==> src/rtl/minibus_arbiter.sv <==
// Round-robin arbiter sharing one Mini-Bus slave port between NUM_MASTERS
// requesters. One transaction at a time: IDLE picks a master, BUSY forwards
// its request and routes the slave response back, RECOVER inserts one dead
// cycle so a registered slave ack can never be reused by the next grant.
//
// state   | meaning
// --------+-------------------------------------------------------------
// IDLE    | no transaction; round-robin search for the next pending master
// BUSY    | granted master forwarded to slave; waiting for ack/err/timeout
// RECOVER | slave port quiet for one cycle, counter cleared, back to IDLE
//
// ADDR_WIDTH/DATA_WIDTH default to the Mini-Bus package widths (32/32).

module minibus_arbiter #(
    parameter int NUM_MASTERS    = 2,
    parameter int TIMEOUT_CYCLES = 16,
    parameter int ADDR_WIDTH     = 32,
    parameter int DATA_WIDTH     = 32
) (
    input  logic                              clk,
    input  logic                              nrst,
    input  logic [NUM_MASTERS-1:0]            m_wen,
    input  logic [NUM_MASTERS-1:0]            m_ren,
    input  logic [NUM_MASTERS*ADDR_WIDTH-1:0] m_addr,
    input  logic [NUM_MASTERS*DATA_WIDTH-1:0] m_wdata,
    input  logic [NUM_MASTERS*2-1:0]          m_width,
    output logic [NUM_MASTERS-1:0]            m_ack,
    output logic [NUM_MASTERS-1:0]            m_err,
    output logic [DATA_WIDTH-1:0]             m_rdata,
    output logic                              s_wen,
    output logic                              s_ren,
    output logic [ADDR_WIDTH-1:0]             s_addr,
    output logic [DATA_WIDTH-1:0]             s_wdata,
    output logic [1:0]                        s_width,
    output logic                              s_sel,
    input  logic                              s_ack,
    input  logic                              s_err,
    input  logic [DATA_WIDTH-1:0]             s_rdata,
    output logic [$clog2(NUM_MASTERS)-1:0]    grant_id,
    output logic                              busy
);

    localparam int GW = $clog2(NUM_MASTERS);
    localparam int CW = $clog2(TIMEOUT_CYCLES + 1);

    typedef enum logic [1:0] {
        ST_IDLE    = 2'd0,
        ST_BUSY    = 2'd1,
        ST_RECOVER = 2'd2
    } state_t;

    state_t          state_q, state_d;
    logic [GW-1:0]   grant_q, grant_d;
    logic [GW-1:0]   last_q, last_d;
    logic [CW-1:0]   cnt_q, cnt_d;

    logic [NUM_MASTERS-1:0] pending;
    logic                   pick_valid;
    logic [GW-1:0]          pick_idx;

    logic                   g_wen;
    logic                   g_ren;
    logic [ADDR_WIDTH-1:0]  g_addr;
    logic [DATA_WIDTH-1:0]  g_wdata;
    logic [1:0]             g_width;

    logic                   resp_ack;
    logic                   resp_err;

    // Select the live request fields of the currently granted master.
    always_comb begin
        g_wen   = 1'b0;
        g_ren   = 1'b0;
        g_addr  = '0;
        g_wdata = '0;
        g_width = '0;
        for (int i = 0; i < NUM_MASTERS; i++) begin
            if (grant_q == GW'(i)) begin
                g_wen   = m_wen[i];
                g_ren   = m_ren[i];
                g_addr  = m_addr[i*ADDR_WIDTH +: ADDR_WIDTH];
                g_wdata = m_wdata[i*DATA_WIDTH +: DATA_WIDTH];
                g_width = m_width[i*2 +: 2];
            end
        end
    end

    // Round-robin search starting just after the last served master.
    always_comb begin
        pending    = m_wen | m_ren;
        pick_valid = 1'b0;
        pick_idx   = '0;
        for (int k = 1; k <= NUM_MASTERS; k++) begin
            for (int i = 0; i < NUM_MASTERS; i++) begin
                if (!pick_valid && pending[i] &&
                    ((int'(last_q) + k) % NUM_MASTERS) == i) begin
                    pick_valid = 1'b1;
                    pick_idx   = GW'(i);
                end
            end
        end
    end

    // Next-state logic and all bus-facing outputs.
    always_comb begin
        state_d  = state_q;
        grant_d  = grant_q;
        last_d   = last_q;
        cnt_d    = cnt_q;
        resp_ack = 1'b0;
        resp_err = 1'b0;
        s_wen    = 1'b0;
        s_ren    = 1'b0;
        s_addr   = '0;
        s_wdata  = '0;
        s_width  = '0;
        s_sel    = 1'b0;
        m_rdata  = '0;

        case (state_q)
            ST_IDLE: begin
                cnt_d = '0;
                if (pick_valid) begin
                    grant_d = pick_idx;
                    last_d  = pick_idx;
                    state_d = ST_BUSY;
                end
            end

            ST_BUSY: begin
                if (cnt_q == '0 && g_wen && g_ren) begin
                    // Read+write together is rejected without touching the slave.
                    resp_err = 1'b1;
                    state_d  = ST_RECOVER;
                end else if (!g_wen && !g_ren) begin
                    // Master withdrew: abandon quietly, no response.
                    state_d = ST_RECOVER;
                end else begin
                    s_sel   = 1'b1;
                    s_wen   = g_wen;
                    s_ren   = g_ren;
                    s_addr  = g_addr;
                    s_wdata = g_wdata;
                    s_width = g_width;
                    if (s_err) begin
                        resp_err = 1'b1;
                        state_d  = ST_RECOVER;
                    end else if (s_ack) begin
                        resp_ack = 1'b1;
                        m_rdata  = s_rdata;
                        state_d  = ST_RECOVER;
                    end else if (cnt_q == CW'(TIMEOUT_CYCLES - 1)) begin
                        resp_err = 1'b1;
                        state_d  = ST_RECOVER;
                    end else begin
                        cnt_d = cnt_q + CW'(1);
                    end
                end
            end

            ST_RECOVER: begin
                cnt_d   = '0;
                state_d = ST_IDLE;
            end

            default: begin
                cnt_d   = '0;
                state_d = ST_IDLE;
            end
        endcase
    end

    // Steer the single completion pulse to the granted master only.
    always_comb begin
        m_ack = '0;
        m_err = '0;
        for (int i = 0; i < NUM_MASTERS; i++) begin
            if (grant_q == GW'(i)) begin
                m_ack[i] = resp_ack;
                m_err[i] = resp_err;
            end
        end
    end

    // Status outputs straight from registered state.
    always_comb begin
        grant_id = grant_q;
        busy     = (state_q != ST_IDLE);
    end

    // State, grant, round-robin pointer and timeout counter registers.
    always_ff @(posedge clk or negedge nrst) begin
        if (!nrst) begin
            state_q <= ST_IDLE;
            grant_q <= '0;
            last_q  <= GW'(NUM_MASTERS - 1);
            cnt_q   <= '0;
        end else begin
            state_q <= state_d;
            grant_q <= grant_d;
            last_q  <= last_d;
            cnt_q   <= cnt_d;
        end
    end

endmodule
==> config.mk <==
export PLATFORM = asap7
export DESIGN_NAME = minibus_arbiter
export DESIGN_NICKNAME = d
export VERILOG_FILES = /design/src/rtl/minibus_arbiter.sv
export SDC_FILE = /design/constraint.sdc
export NUM_CORES = 1
export LEC_CHECK = 0
export ABC_AREA = 0
export BUFFER_PORTS_ARGS = -buffer_cell BUFx2_ASAP7_75t_R
export CORE_ASPECT_RATIO = 0.8
export CORE_MARGIN = 1
export CORE_UTILIZATION = 42
export CORNER = BC
export DETAILED_ROUTE_END_ITERATION = 7
export PLACE_DENSITY_LB_ADDON = 0.3
export SLEW_MARGIN = 20
export SYNTH_ARGS = -nofsm -noshare
export SYNTH_HDL_FRONTEND = slang
export SYNTH_SLANG_ARGS = --single-unit
==> constraint.sdc <==
# times in ps, capacitances in fF
create_clock -name clk -period 490 [get_ports clk]
set_input_delay 24.5 -clock clk [delete_from_list [all_inputs] [get_ports clk]]
set_output_delay 24.5 -clock clk [all_outputs]
set_load 1 [all_outputs]
==> results.md, run 1 <==
- The clock latency reported for the late side of the worst-skew pair is 29 ps.
- In the global route stage, M2 resource usage came out at 0.2438.
- STA classifies the critical path endpoint as a primary output.
- The critical path data required time is 466 ps.
- The min-delay analysis places its worst path in the category input port to async pin.
- In this run the clock root is driven by a BUFx2_ASAP7_75t_R.
- The M3 layer wire length in the routed design is 503 um.
- The number of violations of the max-capacitance limit is 0.
- Each instance of the synthesized netlist takes up on average 0.1050 um2.
- The switching share of power is 0.4414.
- The final layout contains routed wiring with a total length of 1322 um.
- In the global route stage, M4 resource usage came out at 0.08534.
- The placeable core region is 83.54 um2.
- The number of buffers created by CTS is 3.
- The worst setup path is launched from a register.
- Leaving out fill and tap cells, the most frequent cells in the layout are BUFx2_ASAP7_75t_R, AND2x2_ASAP7_75t_R, AO21x1_ASAP7_75t_R.
- The share of the Yosys chip area taken by registers is 0.09478.
- The wire length on M4 is 269 um.
- The startpoint identified for the worst register-to-register timing path is grant_id.
- In this run the tightest slew margin relative to its limit is 0.5244.
- In this run the tool buffered the top-level ports with 278 buffer cells.
- In the routed design, unresolved DRC markers number 0.
- The signal on the critical path passes through INVx2 -> AO21x1 -> NAND3x2 -> AND3x4 -> AND2x2 -> BUFx2.
- The floorplan step set the die width to 12.35 um.
- The weighted congestion at the end of routability-driven global placement is 0.5972.
- The most common cell after layout, fill and taps aside is BUFx2_ASAP7_75t_R.
- The count of vias placed by the detailed router is 4170.
- In the final routing, the length of wire on M2 measures 425 um.
- The share of total power in sequential cells is 0.072.
- Gates resized during post-CTS repair numbered 0.
- TritonCTS built the clock tree.
- Setup violations remaining at the end of the flow were counted as 0.
- The count of mapped cells out of synthesis is 343.
- The post-detailed-route count of antenna-violating nets is 0.
- In this run, synthesis produced a sequential element count of 9.
- Based on the critical path, the design can be clocked at up to 2348 MHz.
- The number of buffers and inverters on the critical path is 2.
- The final-report max-slew violation count came to 0.
- The final hold violation count is 0.
- The cell total after placement is 659.
- The slew at the pin closest to its max-slew limit is 152.2 ps.
- The initialized floorplan defines 30 standard-cell rows.
- Of the total power, the clock network draws 0.032.
- The aggregate negative setup slack is 0 ps.
- The critical path's largest stage delay is 84 ps.
- The worst setup path is of the register to primary output kind.
- Buffers added to address setup during post-CTS repair amount to 0.
- After the first detailed-routing iteration, the DRC count stood at 92.
- Setup repair after global routing left no endpoint under its margin.
- The routed design could run at a clock period as short as 425.9 ps.
- Timing analysis after detailed placement gives a worst setup slack of 116.2 ps.
- Summed over all cells, the static leakage comes to 39.36 nW.
- The worst register-to-register path has a setup slack of 191 ps.
- The per-cell via count in the routed design is 6.280.
- The cell class contributing the biggest share of worst-path delay is simple AND/OR/NAND/NOR gates.
- IR analysis of the VDD net gives a maximum drop of 3.717 mV.
- The residual overflow from global routing is 0.
- The worst endpoint data arrival time is 401 ps.
- The starting density of the core is 0.4309.
- In the global route stage, overall resource usage came out at 0.1197.
- Dividing the final minimum period by the clock period gives 0.8691.
- The area of all sequential standard cells is 3.412 um2.
- Clock tree synthesis found a total of 9 sinks.
- The largest fanout on the critical path is 67.
- The detailed-routing iteration count for the pre-antenna-repair pass is 4.
- M2 is the most crowded layer.
- For this run, the number of Yosys warnings is 1.
- Of the cells placed in the final design, the portion with a size suffix greater than 1 is 0.7169.
- Pin placement for this block handled 279 I/O pins.
- The slowest stage of the critical path is the DFFASRHQNx1_ASAP7_75t_R cell.
- The chip height is 10.28 um.
- The wire-length estimate of the detail-placed layout is 1115 um.
- The depth of the most critical reg-to-reg path is 5.
- The area of the mapped netlist is 36.00 um2.
- The die covers 127.0 um2.
- Synthesis instantiated 28 different standard cells from the library.
- The power density over cell area is 12010 mW/mm2.
- The internal power of the cells totals 372.2 uW.
- The relative contribution of combinational cells to total power is 0.896.
- Summed over all nets, the switching power comes to 294.1 uW.
- After the last flow step, the layout net total stands at 777.
- The clock-pin slew of the registers on the worst-case setup and hold paths is 14 ps.
- Summing all multi-input logic gate instances after layout gives 28.69 um2.
- Summed over all instances, the cell type with the most area after synthesis is AND2x2_ASAP7_75t_R.
- The antenna diode instance count is 0.
- Entering global routing, the biggest net connects 68 pins.
- The wire length of the first global-routing pass is 1981 um.
- Counting the fill cells in the layout gives 483.
- The number of buffers on the longest clock path is 2.
- The endpoint of the worst register-to-register path is cnt_q[3].
- The global routing M3 resource utilization is 0.2038.
- The via count of the first global-routing pass was 3892.
- Compared with the post-synthesis result, the final layout area differs by 54.07%.
- The flow ran to the end, and the final reports show no timing, DRC or antenna violations.
- After synthesis, the cell types taking the most area are AND2x2_ASAP7_75t_R, AO21x1_ASAP7_75t_R, AND2x4_ASAP7_75t_R.
- The level count of the clock H-tree is 1.
- Excluding fillers, the count of instances in the completed layout stands at 664.
- The clock arrives with 1.708 ps of skew.
- The top-area cell type share of the netlist area is 0.2576.
- After layout, the worst setup slack is 64.15 ps.
- After detailed routing, the average wire length per cell comes to 1.991 um.
==> stage by stage <==
step	hold WS (ps)	utilization	cell area (um2)	power [mW]
after CTS	4.767	0.6639	55.46	0.6649
after detailed placement	29.10	0.6595	55.10	0.6432
after global placement	29.15	0.6595	55.10	0.6365
after floorplan	-1.292	-	36.35	0.5519
after global routing	5.403	0.6639	55.46	0.6951
final	5.288	0.6639	55.46	0.6663
==> cell type report <==
type                    instances  share of cell area
multi-input cells             292              0.5173
repair buffers                281              0.3699
flip-flops and latches          9             0.06151
well taps                      60             0.03155
inverters                       9            0.007361
tie cells                       9            0.007098
clock buffers                   4            0.005258
==> worst max-delay path by stage <==
stage                        start          to  slack (ps)  depth (start not counted)
final                     grant_id  s_addr[31]          64                          6
after global routing      grant_id  s_addr[23]          50                          6
after CTS                 grant_id  s_addr[22]          83                          6
after detailed placement  grant_id  s_addr[22]         116                          6
after global placement    grant_id  s_addr[22]         125                          6
after floorplan           grant_id   s_addr[0]         266                          9
==> per-layer routing <==
| metal | vias to the layer above | part of all wire |
|---|---|---|
| M3 | 378 | 0.38 |
| M1 | 1652 | - |
| M7 | - | 0 |
| M2 | 1998 | 0.32 |
| M5 | 6 | 0.093 |
| M4 | 132 | 0.20 |
| M6 | 4 | 0 |
==> cells in the mapped netlist (all sizes together) <==
cell	number
OR4	5
DFFASRHQN	9
AND5	1
AND4	1
AND3	46
OR2	2
OR3	5
AO31	4
NAND2	9
AND2	136
TIEHI	1
OAI21	5
NAND3	2
OR5	1
INV	9
NOR2	5
BUF	32
AO21	69
OA21	1
==> power by group through the flow <==
stage / sequential [mW] / clock (mW) / combinational, mW
final: 0.0483 / 0.0210 / 0.597
after global routing: 0.0494 / 0.0224 / 0.623
after CTS: 0.0482 / 0.0212 / 0.595
after detailed placement: 0.0487 / 0 / 0.594
after global placement: 0.0482 / 0 / 0.588
after floorplan: 0.0376 / 0 / 0.514
==> timing repair <==
item,in CTS,in global routing
setup endpoints to repair,0,0
endpoints found under the hold margin,9,0
hold buffers,1,0
==> sequential cells by signal, indices dropped and copies added, names as in the netlist <==
| name | flops |
|---|---|
| grant_id | 1 |
| state_q | 2 |
| cnt_q | 5 |
| last_q | 1 |
==> cell families (layout without fill, tap and decap cells) <==
kind of cell | Yosys count | count (layout) | synth area share
AND/OR/NAND/NOR | 213 | 213 | 0.5844
other | 1 | 9 | 0.001215
AO/OA/AOI/OAI | 79 | 79 | 0.2126
flip-flops | 9 | 9 | 0.09478
buffers and inverters | 41 | 294 | 0.1069
Note: power is estimated with default switching activity, not from simulation.
==> inputs of run 2 (changes only) <==
--- a/config.mk
+++ b/config.mk
@@ -8,8 +8,8 @@
 export ABC_AREA = 0
-export BUFFER_PORTS_ARGS = -buffer_cell BUFx2_ASAP7_75t_R
 export CORE_ASPECT_RATIO = 0.8
 export CORE_MARGIN = 1
-export CORE_UTILIZATION = 42
+export CORE_UTILIZATION = 45
 export CORNER = BC
 export DETAILED_ROUTE_END_ITERATION = 7
+export DONT_BUFFER_PORTS = 1
 export PLACE_DENSITY_LB_ADDON = 0.3
--- a/constraint.sdc
+++ b/constraint.sdc
@@ -4,2 +4,2 @@
 set_output_delay 24.5 -clock clk [all_outputs]
-set_load 1 [all_outputs]
+set_load 5 [all_outputs]
==> results.md, run 2 (synthesis gave the netlist of run 1 again) <==
- The flow ran to the end, and the final reports show no timing, DRC or antenna violations.
- The wire length on M4 was 215 um (-20%).
- The clock latency reported for the late side of the worst-skew pair was 29 ps (about the same).
- TritonCTS built the clock tree.
- The number of violations of the max-capacitance limit is 0 (unchanged).
- The standard cell area after detailed placement was 34.92 um2 (-37%).
- The aggregate negative setup slack is 0 ps (unchanged).
- The residual overflow from global routing is 0 (unchanged).
- The minimum hold slack is 5.556 ps (+0.2680 ps).
- The total of buffers placed on input and output ports is 0 (-100%).
- STA classifies the critical path endpoint as a primary output.
- The level count of the clock H-tree is 1 (unchanged).
- The share of cells above drive strength 1 is 0.4787 (-0.2382).
- The post-synthesis to final-layout area growth is -1.782%.
- The number of I/O pins is 279 (unchanged).
- The clock group share of total power is 0.031 (about the same).
- The switching share of power is 0.5629 (+0.1215).
- The critical path in this run is classified as register to primary output.
- The register containing the most flip-flops in the final layout is cnt_q.
- The internal cell power was 295.3 uW (-21%).
- The power density over cell area is 19110 mW/mm2 (+59%).
- The routed wire length is 1061 um (-20%).
- The HPWL after detailed placement is 880.5 um (-21%).
- The weighted congestion at the end of routability-driven global placement is 0.6064 (+1.5%).
- The placeable core region came to 77.80 um2 (-6.9%).
- The static leakage is 25.53 nW (-35%).
- The largest voltage drop on the vdd net is 4.211 mV (+13%).
- The M3 layer wire length in the routed design is 372 um (-26%).
- The worst reg-to-reg setup slack is 232 ps (+41 ps).
- The worst hold path belongs to the class input port to async pin.
- The total track usage came to 0.1008 (-0.01891).
- The count of endpoints failing setup in the final report is 0 (unchanged).
- The residual DRC count is 0 (unchanged).
- The final hold violation count is 0 (unchanged).
- The number of flip-flops in the largest register is 5 (unchanged).
- The per-cell via count in the routed design was 7.902 (+26%).
- The worst-case headroom to the max-slew limit is 0.4223 (-0.1020).
- The via count of the first global-routing pass was 2941 (-24%).
- The slew at the pin closest to its max-slew limit is 184.9 ps (+32.65 ps).
- The endpoint of the worst register-to-register path is cnt_q[3].
- The wire length of the first global-routing pass is 1566 um (-21%).
- The post-detailed-route count of antenna-violating nets is 0 (unchanged).
- The detailed-routing iteration count for the pre-antenna-repair pass is 2 (-2).
- The worst endpoint data arrival time is 363 ps (-39 ps).
- The maximum clock frequency was 2584 MHz (+10%).
- The post-CTS setup repair buffer count is 0 (unchanged).
- The row count is 29 (-3.3%).
- The library cell used most frequently in the layout, excluding fill and tap cells, is AND2x2_ASAP7_75t_R.
- The starting density of the core is 0.4627 (+0.03181).
- The antenna diode instance count is 0 (unchanged).
- The time the worst path needs with I/O delays and setup was 387.1 ps (-38.79 ps).
- The largest fanout on the critical path was 72 (+7.5%).
- The largest net degree at the start of global routing is 73 (+7.4%).
- The switching power is 380.2 uW (+29%).
- The cell total after placement came to 380 (-42%).
- The startpoint type of the worst setup path is a register.
- The maximum clock skew at final layout came to 2.095 ps (+0.3873 ps).
- The library cells used most frequently in the layout, excluding fill and tap cells, are AND2x2_ASAP7_75t_R, AO21x1_ASAP7_75t_R, AND3x1_ASAP7_75t_R.
- The number of buffers on the longest clock path is 2 (unchanged).
- The chip height came to 9.999 um (-2.7%).
- The most critical setup path has its startpoint at grant_id.
- The count of vias placed by the detailed router was 3050 (-27%).
- Setup repair after global routing left no endpoint under its margin.
- The number of non-filler instances in the completed layout is 386 (-42%).
- The net count reported at finish is 501 (-36%).
- The share of the clock period used by the worst path is 0.7899 (-0.07916).
- The wire length on M2 is 363 um (-15%).
- The clock-pin slew of the registers on the worst-case setup and hold paths was 14 ps (about the same).
- The startpoint of the most critical register-to-register path is grant_id.
- The critical path data required time came to 466 ps (about the same).
- The routed wire length per instance came to 2.749 um (+38%).
- The area of the die is 120.0 um2 (-5.5%).
- The share of total power in sequential cells was 0.059 (-0.013).
- The initial detailed-routing violation count is 38 (-59%).
- The depth of the most critical reg-to-reg path is 6 (+1).
- The number of buffers created by CTS is 3 (unchanged).
- The final instance area came to 35.36 um2 (-36%).
- The relative contribution of combinational cells to total power came to 0.910 (+0.014).
- In the final layout, the registers with the most flip-flops are cnt_q x5, state_q x2.
- The final-report max-slew violation count was 0 (unchanged).
- The horizontal die dimension is 12.00 um (-2.8%).
- The clock sink count was 9 (unchanged).
- The root buffer selected by CTS is BUFx2_ASAP7_75t_R.
## run 2: changes by cell type in the layout (fill, tap and decap cells not counted), sizes merged
cell	delta
BUF	-276
## run 2: worst max path at each step
stage / end / slack (ps) / depth (start not counted)
2_1_floorplan: m_ack[0] / 261 / 8
3_3_place_gp: s_wdata[2] / 154 / 6
3_5_place_dp: s_wdata[22] / 147 / 6
4_1_cts: s_wdata[22] / 113 / 6
5_1_grt: s_sel / 89 / 6
6_report: s_sel / 103 / 6
## run 2: critical path: stages, from the launching register on
cell and delay, ps:
DFFASRHQNx1_ASAP7_75t_R 43, BUFx6f_ASAP7_75t_R 22, AND2x2_ASAP7_75t_R 27, AO21x1_ASAP7_75t_R 37
NAND3x2_ASAP7_75t_R 61, AND3x4_ASAP7_75t_R 54, BUFx3_ASAP7_75t_R 35
## run 2: timing repair
action,in CTS,in global routing
gates resized for setup,0,0
hold buffers,2,0
endpoints found under the hold margin,9,0
setup endpoints to repair,0,0
## run 2: power by group through the flow
| stage | clock, mW | combinational [mW] | sequential (mW) |
|---|---|---|---|
| 2_1_floorplan | 0 | 0.633 | 0.0376 |
| 3_3_place_gp | 0 | 0.603 | 0.0406 |
| 3_5_place_dp | 0 | 0.606 | 0.0406 |
| 4_1_cts | 0.0211 | 0.608 | 0.0401 |
| 5_1_grt | 0.0220 | 0.632 | 0.0409 |
| 6_report | 0.0210 | 0.614 | 0.0401 |
## run 2: area by class of cell
type | instances | area, um2
clock buffers | 4 | 0.2916
fillers | 412 | 42.44
inverters | 9 | 0.4082
multi-input cells | 292 | 28.69
flip-flops and latches | 9 | 3.412
well taps | 58 | 1.691
tie cells | 9 | 0.3937
repair buffers | 5 | 0.4666
## run 2: metrics by stage
stage          setup WS (ps)  utilization  power, mW
2_1_floorplan          261.5            -     0.6711
5_1_grt                89.26       0.4545     0.6953
3_3_place_gp           153.7       0.4488     0.6433
6_report               102.9       0.4545     0.6755
3_5_place_dp           147.0       0.4488     0.6467
4_1_cts                113.0       0.4545     0.6688
## run 2: metal layers
layer,vias to the layer above,track usage
M4,122,0.08481
M6,0,0
M1,1100,-
M3,387,0.1613
M7,-,0
M5,2,0.04673
M2,1439,0.2074
==> inputs of run 3 (changes only) <==
- clock period: 490 -> 389 ps (I/O delays scaled with it)
==> results.md, run 3 (synthesis gave the netlist of run 1 again) <==
- Relative to the synthesized area, the layout overhead comes to -1.215%.
- The capturing element type of the critical path is a primary output.
- The number of buffers inserted by hold repair at cts was 2 (unchanged).
- The critical path data required time is 370 ps (-96 ps).
- The placeable core region is 77.80 um2 (unchanged).
- The net count reported at finish is 504 (+0.60%).
- The number of flip-flops in the largest register is 5 (unchanged).
- The power density over cell area is 23990 mW/mm2 (+26%).
- The level count of the clock H-tree is 1 (unchanged).
- The type of the most critical hold path is input port to async pin.
- The weighted congestion at the end of routability-driven global placement came to 0.5965 (-1.6%).
- Dividing the final minimum period by the clock period gives 0.9229.
- The final-report max-slew violation count came to 0 (unchanged).
- The worst-case headroom to the max-slew limit is 0.3885 (-0.03385).
- The detailed-routing iteration count for the pre-antenna-repair pass is 4 (+2).
- The flow ran to the end, but the final reports show violations.
- The via count of the first global-routing pass is 2935 (-0.20%).
- The horizontal die dimension came to 12.00 um (unchanged).
- The library cells used most frequently in the layout, excluding fill and tap cells, are AND2x2_ASAP7_75t_R, AO21x1_ASAP7_75t_R, AND3x1_ASAP7_75t_R.
- The number of I/O pins was 279 (unchanged).
- The number of violations of the max-capacitance limit is 0 (unchanged).
- Ranked by flip-flop count, first place goes to cnt_q.
- The count of vias placed by the detailed router is 3027 (-0.75%).
- The starting density of the core is 0.4627 (unchanged).
- The setup slack of the critical path after layout is 29.99 ps (-72.94 ps).
- Setup repair after global routing left no endpoint under its margin.
- The static leakage is 25.70 nW (+0.67%).
- The antenna diode instance count is 0 (unchanged).
- The aggregate negative setup slack is 0 ps (unchanged).
- The total track usage is 0.1004 (-0.0003756).
- The minimum hold slack is -0.2004 ps (-5.757 ps).
- The chip height is 9.999 um (unchanged).
- The final hold violation count is 1 (+1).
- The worst endpoint data arrival time is 340 ps (-23 ps).
- The post-placement setup slack is 95.38 ps (-51.58 ps).
- The worst reg-to-reg setup slack came to 136 ps (-97 ps).
- The maximum clock skew at final layout is 1.769 ps (-0.3257 ps).
- The post-detailed-route count of antenna-violating nets came to 0 (unchanged).
- The clock latency reported for the late side of the worst-skew pair came to 29 ps (about the same).
- The area of the die is 120.0 um2 (unchanged).
- The HPWL after detailed placement is 893.6 um (+1.5%).
- The most common cell after layout, fill and taps aside is AND2x2_ASAP7_75t_R.
- The CTS tree is built.
- In the final layout, the registers with the most flip-flops are cnt_q x5, state_q x2.
- The startpoint type of the worst setup path is a register.
- The per-cell via count in the routed design is 7.781 (-1.5%).
- The tree is rooted in a BUFx2_ASAP7_75t_R.
- The number of buffers on the longest clock path is 2 (unchanged).
- The row count is 29 (unchanged).
- The share of cells above drive strength 1 is 0.4834 (+0.004725).
- The time the worst path needs with I/O delays and setup is 359.0 ps.
- The largest net degree at the start of global routing came to 68 (-6.8%).
- The total of buffers placed on input and output ports is 0 (unchanged).
- The largest voltage drop on the vdd net is 6.584 mV (+56%).
- The count of endpoints failing setup in the final report is 0 (unchanged).
- The post-cts gate resize count was 0 (unchanged).
- The routed wire length per instance came to 2.743 um (-0.21%).
- Static timing analysis puts the maximum clock frequency at 2785 MHz.
- The residual overflow from global routing is 0 (unchanged).
- The classification of the worst setup path is register to primary output.
- The post-CTS setup repair buffer count is 0 (unchanged).
- The wire length of the first global-routing pass is 1557 um (-0.57%).
- The largest fanout on the critical path was 67 (-6.9%).
- The clock-pin slew of the registers on the worst-case setup and hold paths is 14 ps (about the same).
- The routed wire length came to 1067 um (+0.57%).
- The initial detailed-routing violation count came to 80 (+110%).
- The residual DRC count came to 0 (unchanged).
- The number of buffers created by CTS is 3 (unchanged).
- The slew at the pin closest to its max-slew limit came to 195.7 ps (+10.83 ps).
- The clock sink count is 9 (unchanged).
- The final reports fail on hold timing.
-- run 3: cell types whose count changed in the layout (fill, tap and decap cells not counted) --
cell                delta
BUFx3_ASAP7_75t_R      +4
BUFx6f_ASAP7_75t_R     -1
-- run 3: final timing paths --
kind	end	start	cells after the start
worst max register to register	cnt_q[3]	grant_id	7
worst max-delay path	s_addr[23]	grant_id	6
max in group asynchronous	last_q	nrst	2
worst min-delay path	grant_id	nrst	2
worst min register to register	last_q	last_q	1
min in group clk	last_q	m_wen[1]	3
-- run 3: metal layers --
metal | up-vias | global-route usage | routed length (um)
M1 | 1106 | - | -
M2 | 1423 | 0.2010 | 340
M3 | 373 | 0.1563 | 363
M4 | 125 | 0.09528 | 244
M5 | 0 | 0.04743 | 119
M6 | 0 | 0 | 0
M7 | - | 0 | 0
-- run 3: final cells by class --
type,instances,area [um2]
flip-flops and latches,9,3.412
inverters,9,0.4082
well taps,58,1.691
tie cells,9,0.3937
fillers,416,42.24
repair buffers,8,0.6707
multi-input cells,292,28.69
clock buffers,4,0.2916
-- run 3: report_power, final --
part	total, mW	leakage [nW]	internal (mW)	switching (mW)
sequential	0.0504	0.959	0.0397	0.0107
clock	0.0263	0.174	0.0136	0.0127
combinational	0.776	24.6	0.319	0.458
total	0.853	25.7	0.372	0.481
-- run 3: metrics by stage --
stage	instances	total power, mW	utilization	hold WS (ps)	area [um2]
4_1_cts	389	0.8477	0.4571	0.1217	35.56
3_5_place_dp	383	0.8190	0.4515	-2.340	35.12
2_1_floorplan	351	0.8453	-	-6.342	36.35
5_1_grt	389	0.8754	0.4571	0.6141	35.56
6_report	389	0.8532	0.4571	-0.2004	35.56
3_3_place_gp	383	0.8141	0.4515	-0.04173	35.12
-- run 3: worst max-delay path, stage by stage (launching register included) --
cell	delay [ps]
DFFASRHQNx1_ASAP7_75t_R	43
BUFx3_ASAP7_75t_R	28
AND2x2_ASAP7_75t_R	24
AO21x1_ASAP7_75t_R	38
OR2x6_ASAP7_75t_R	33
AND3x4_ASAP7_75t_R	35
AND2x2_ASAP7_75t_R	52
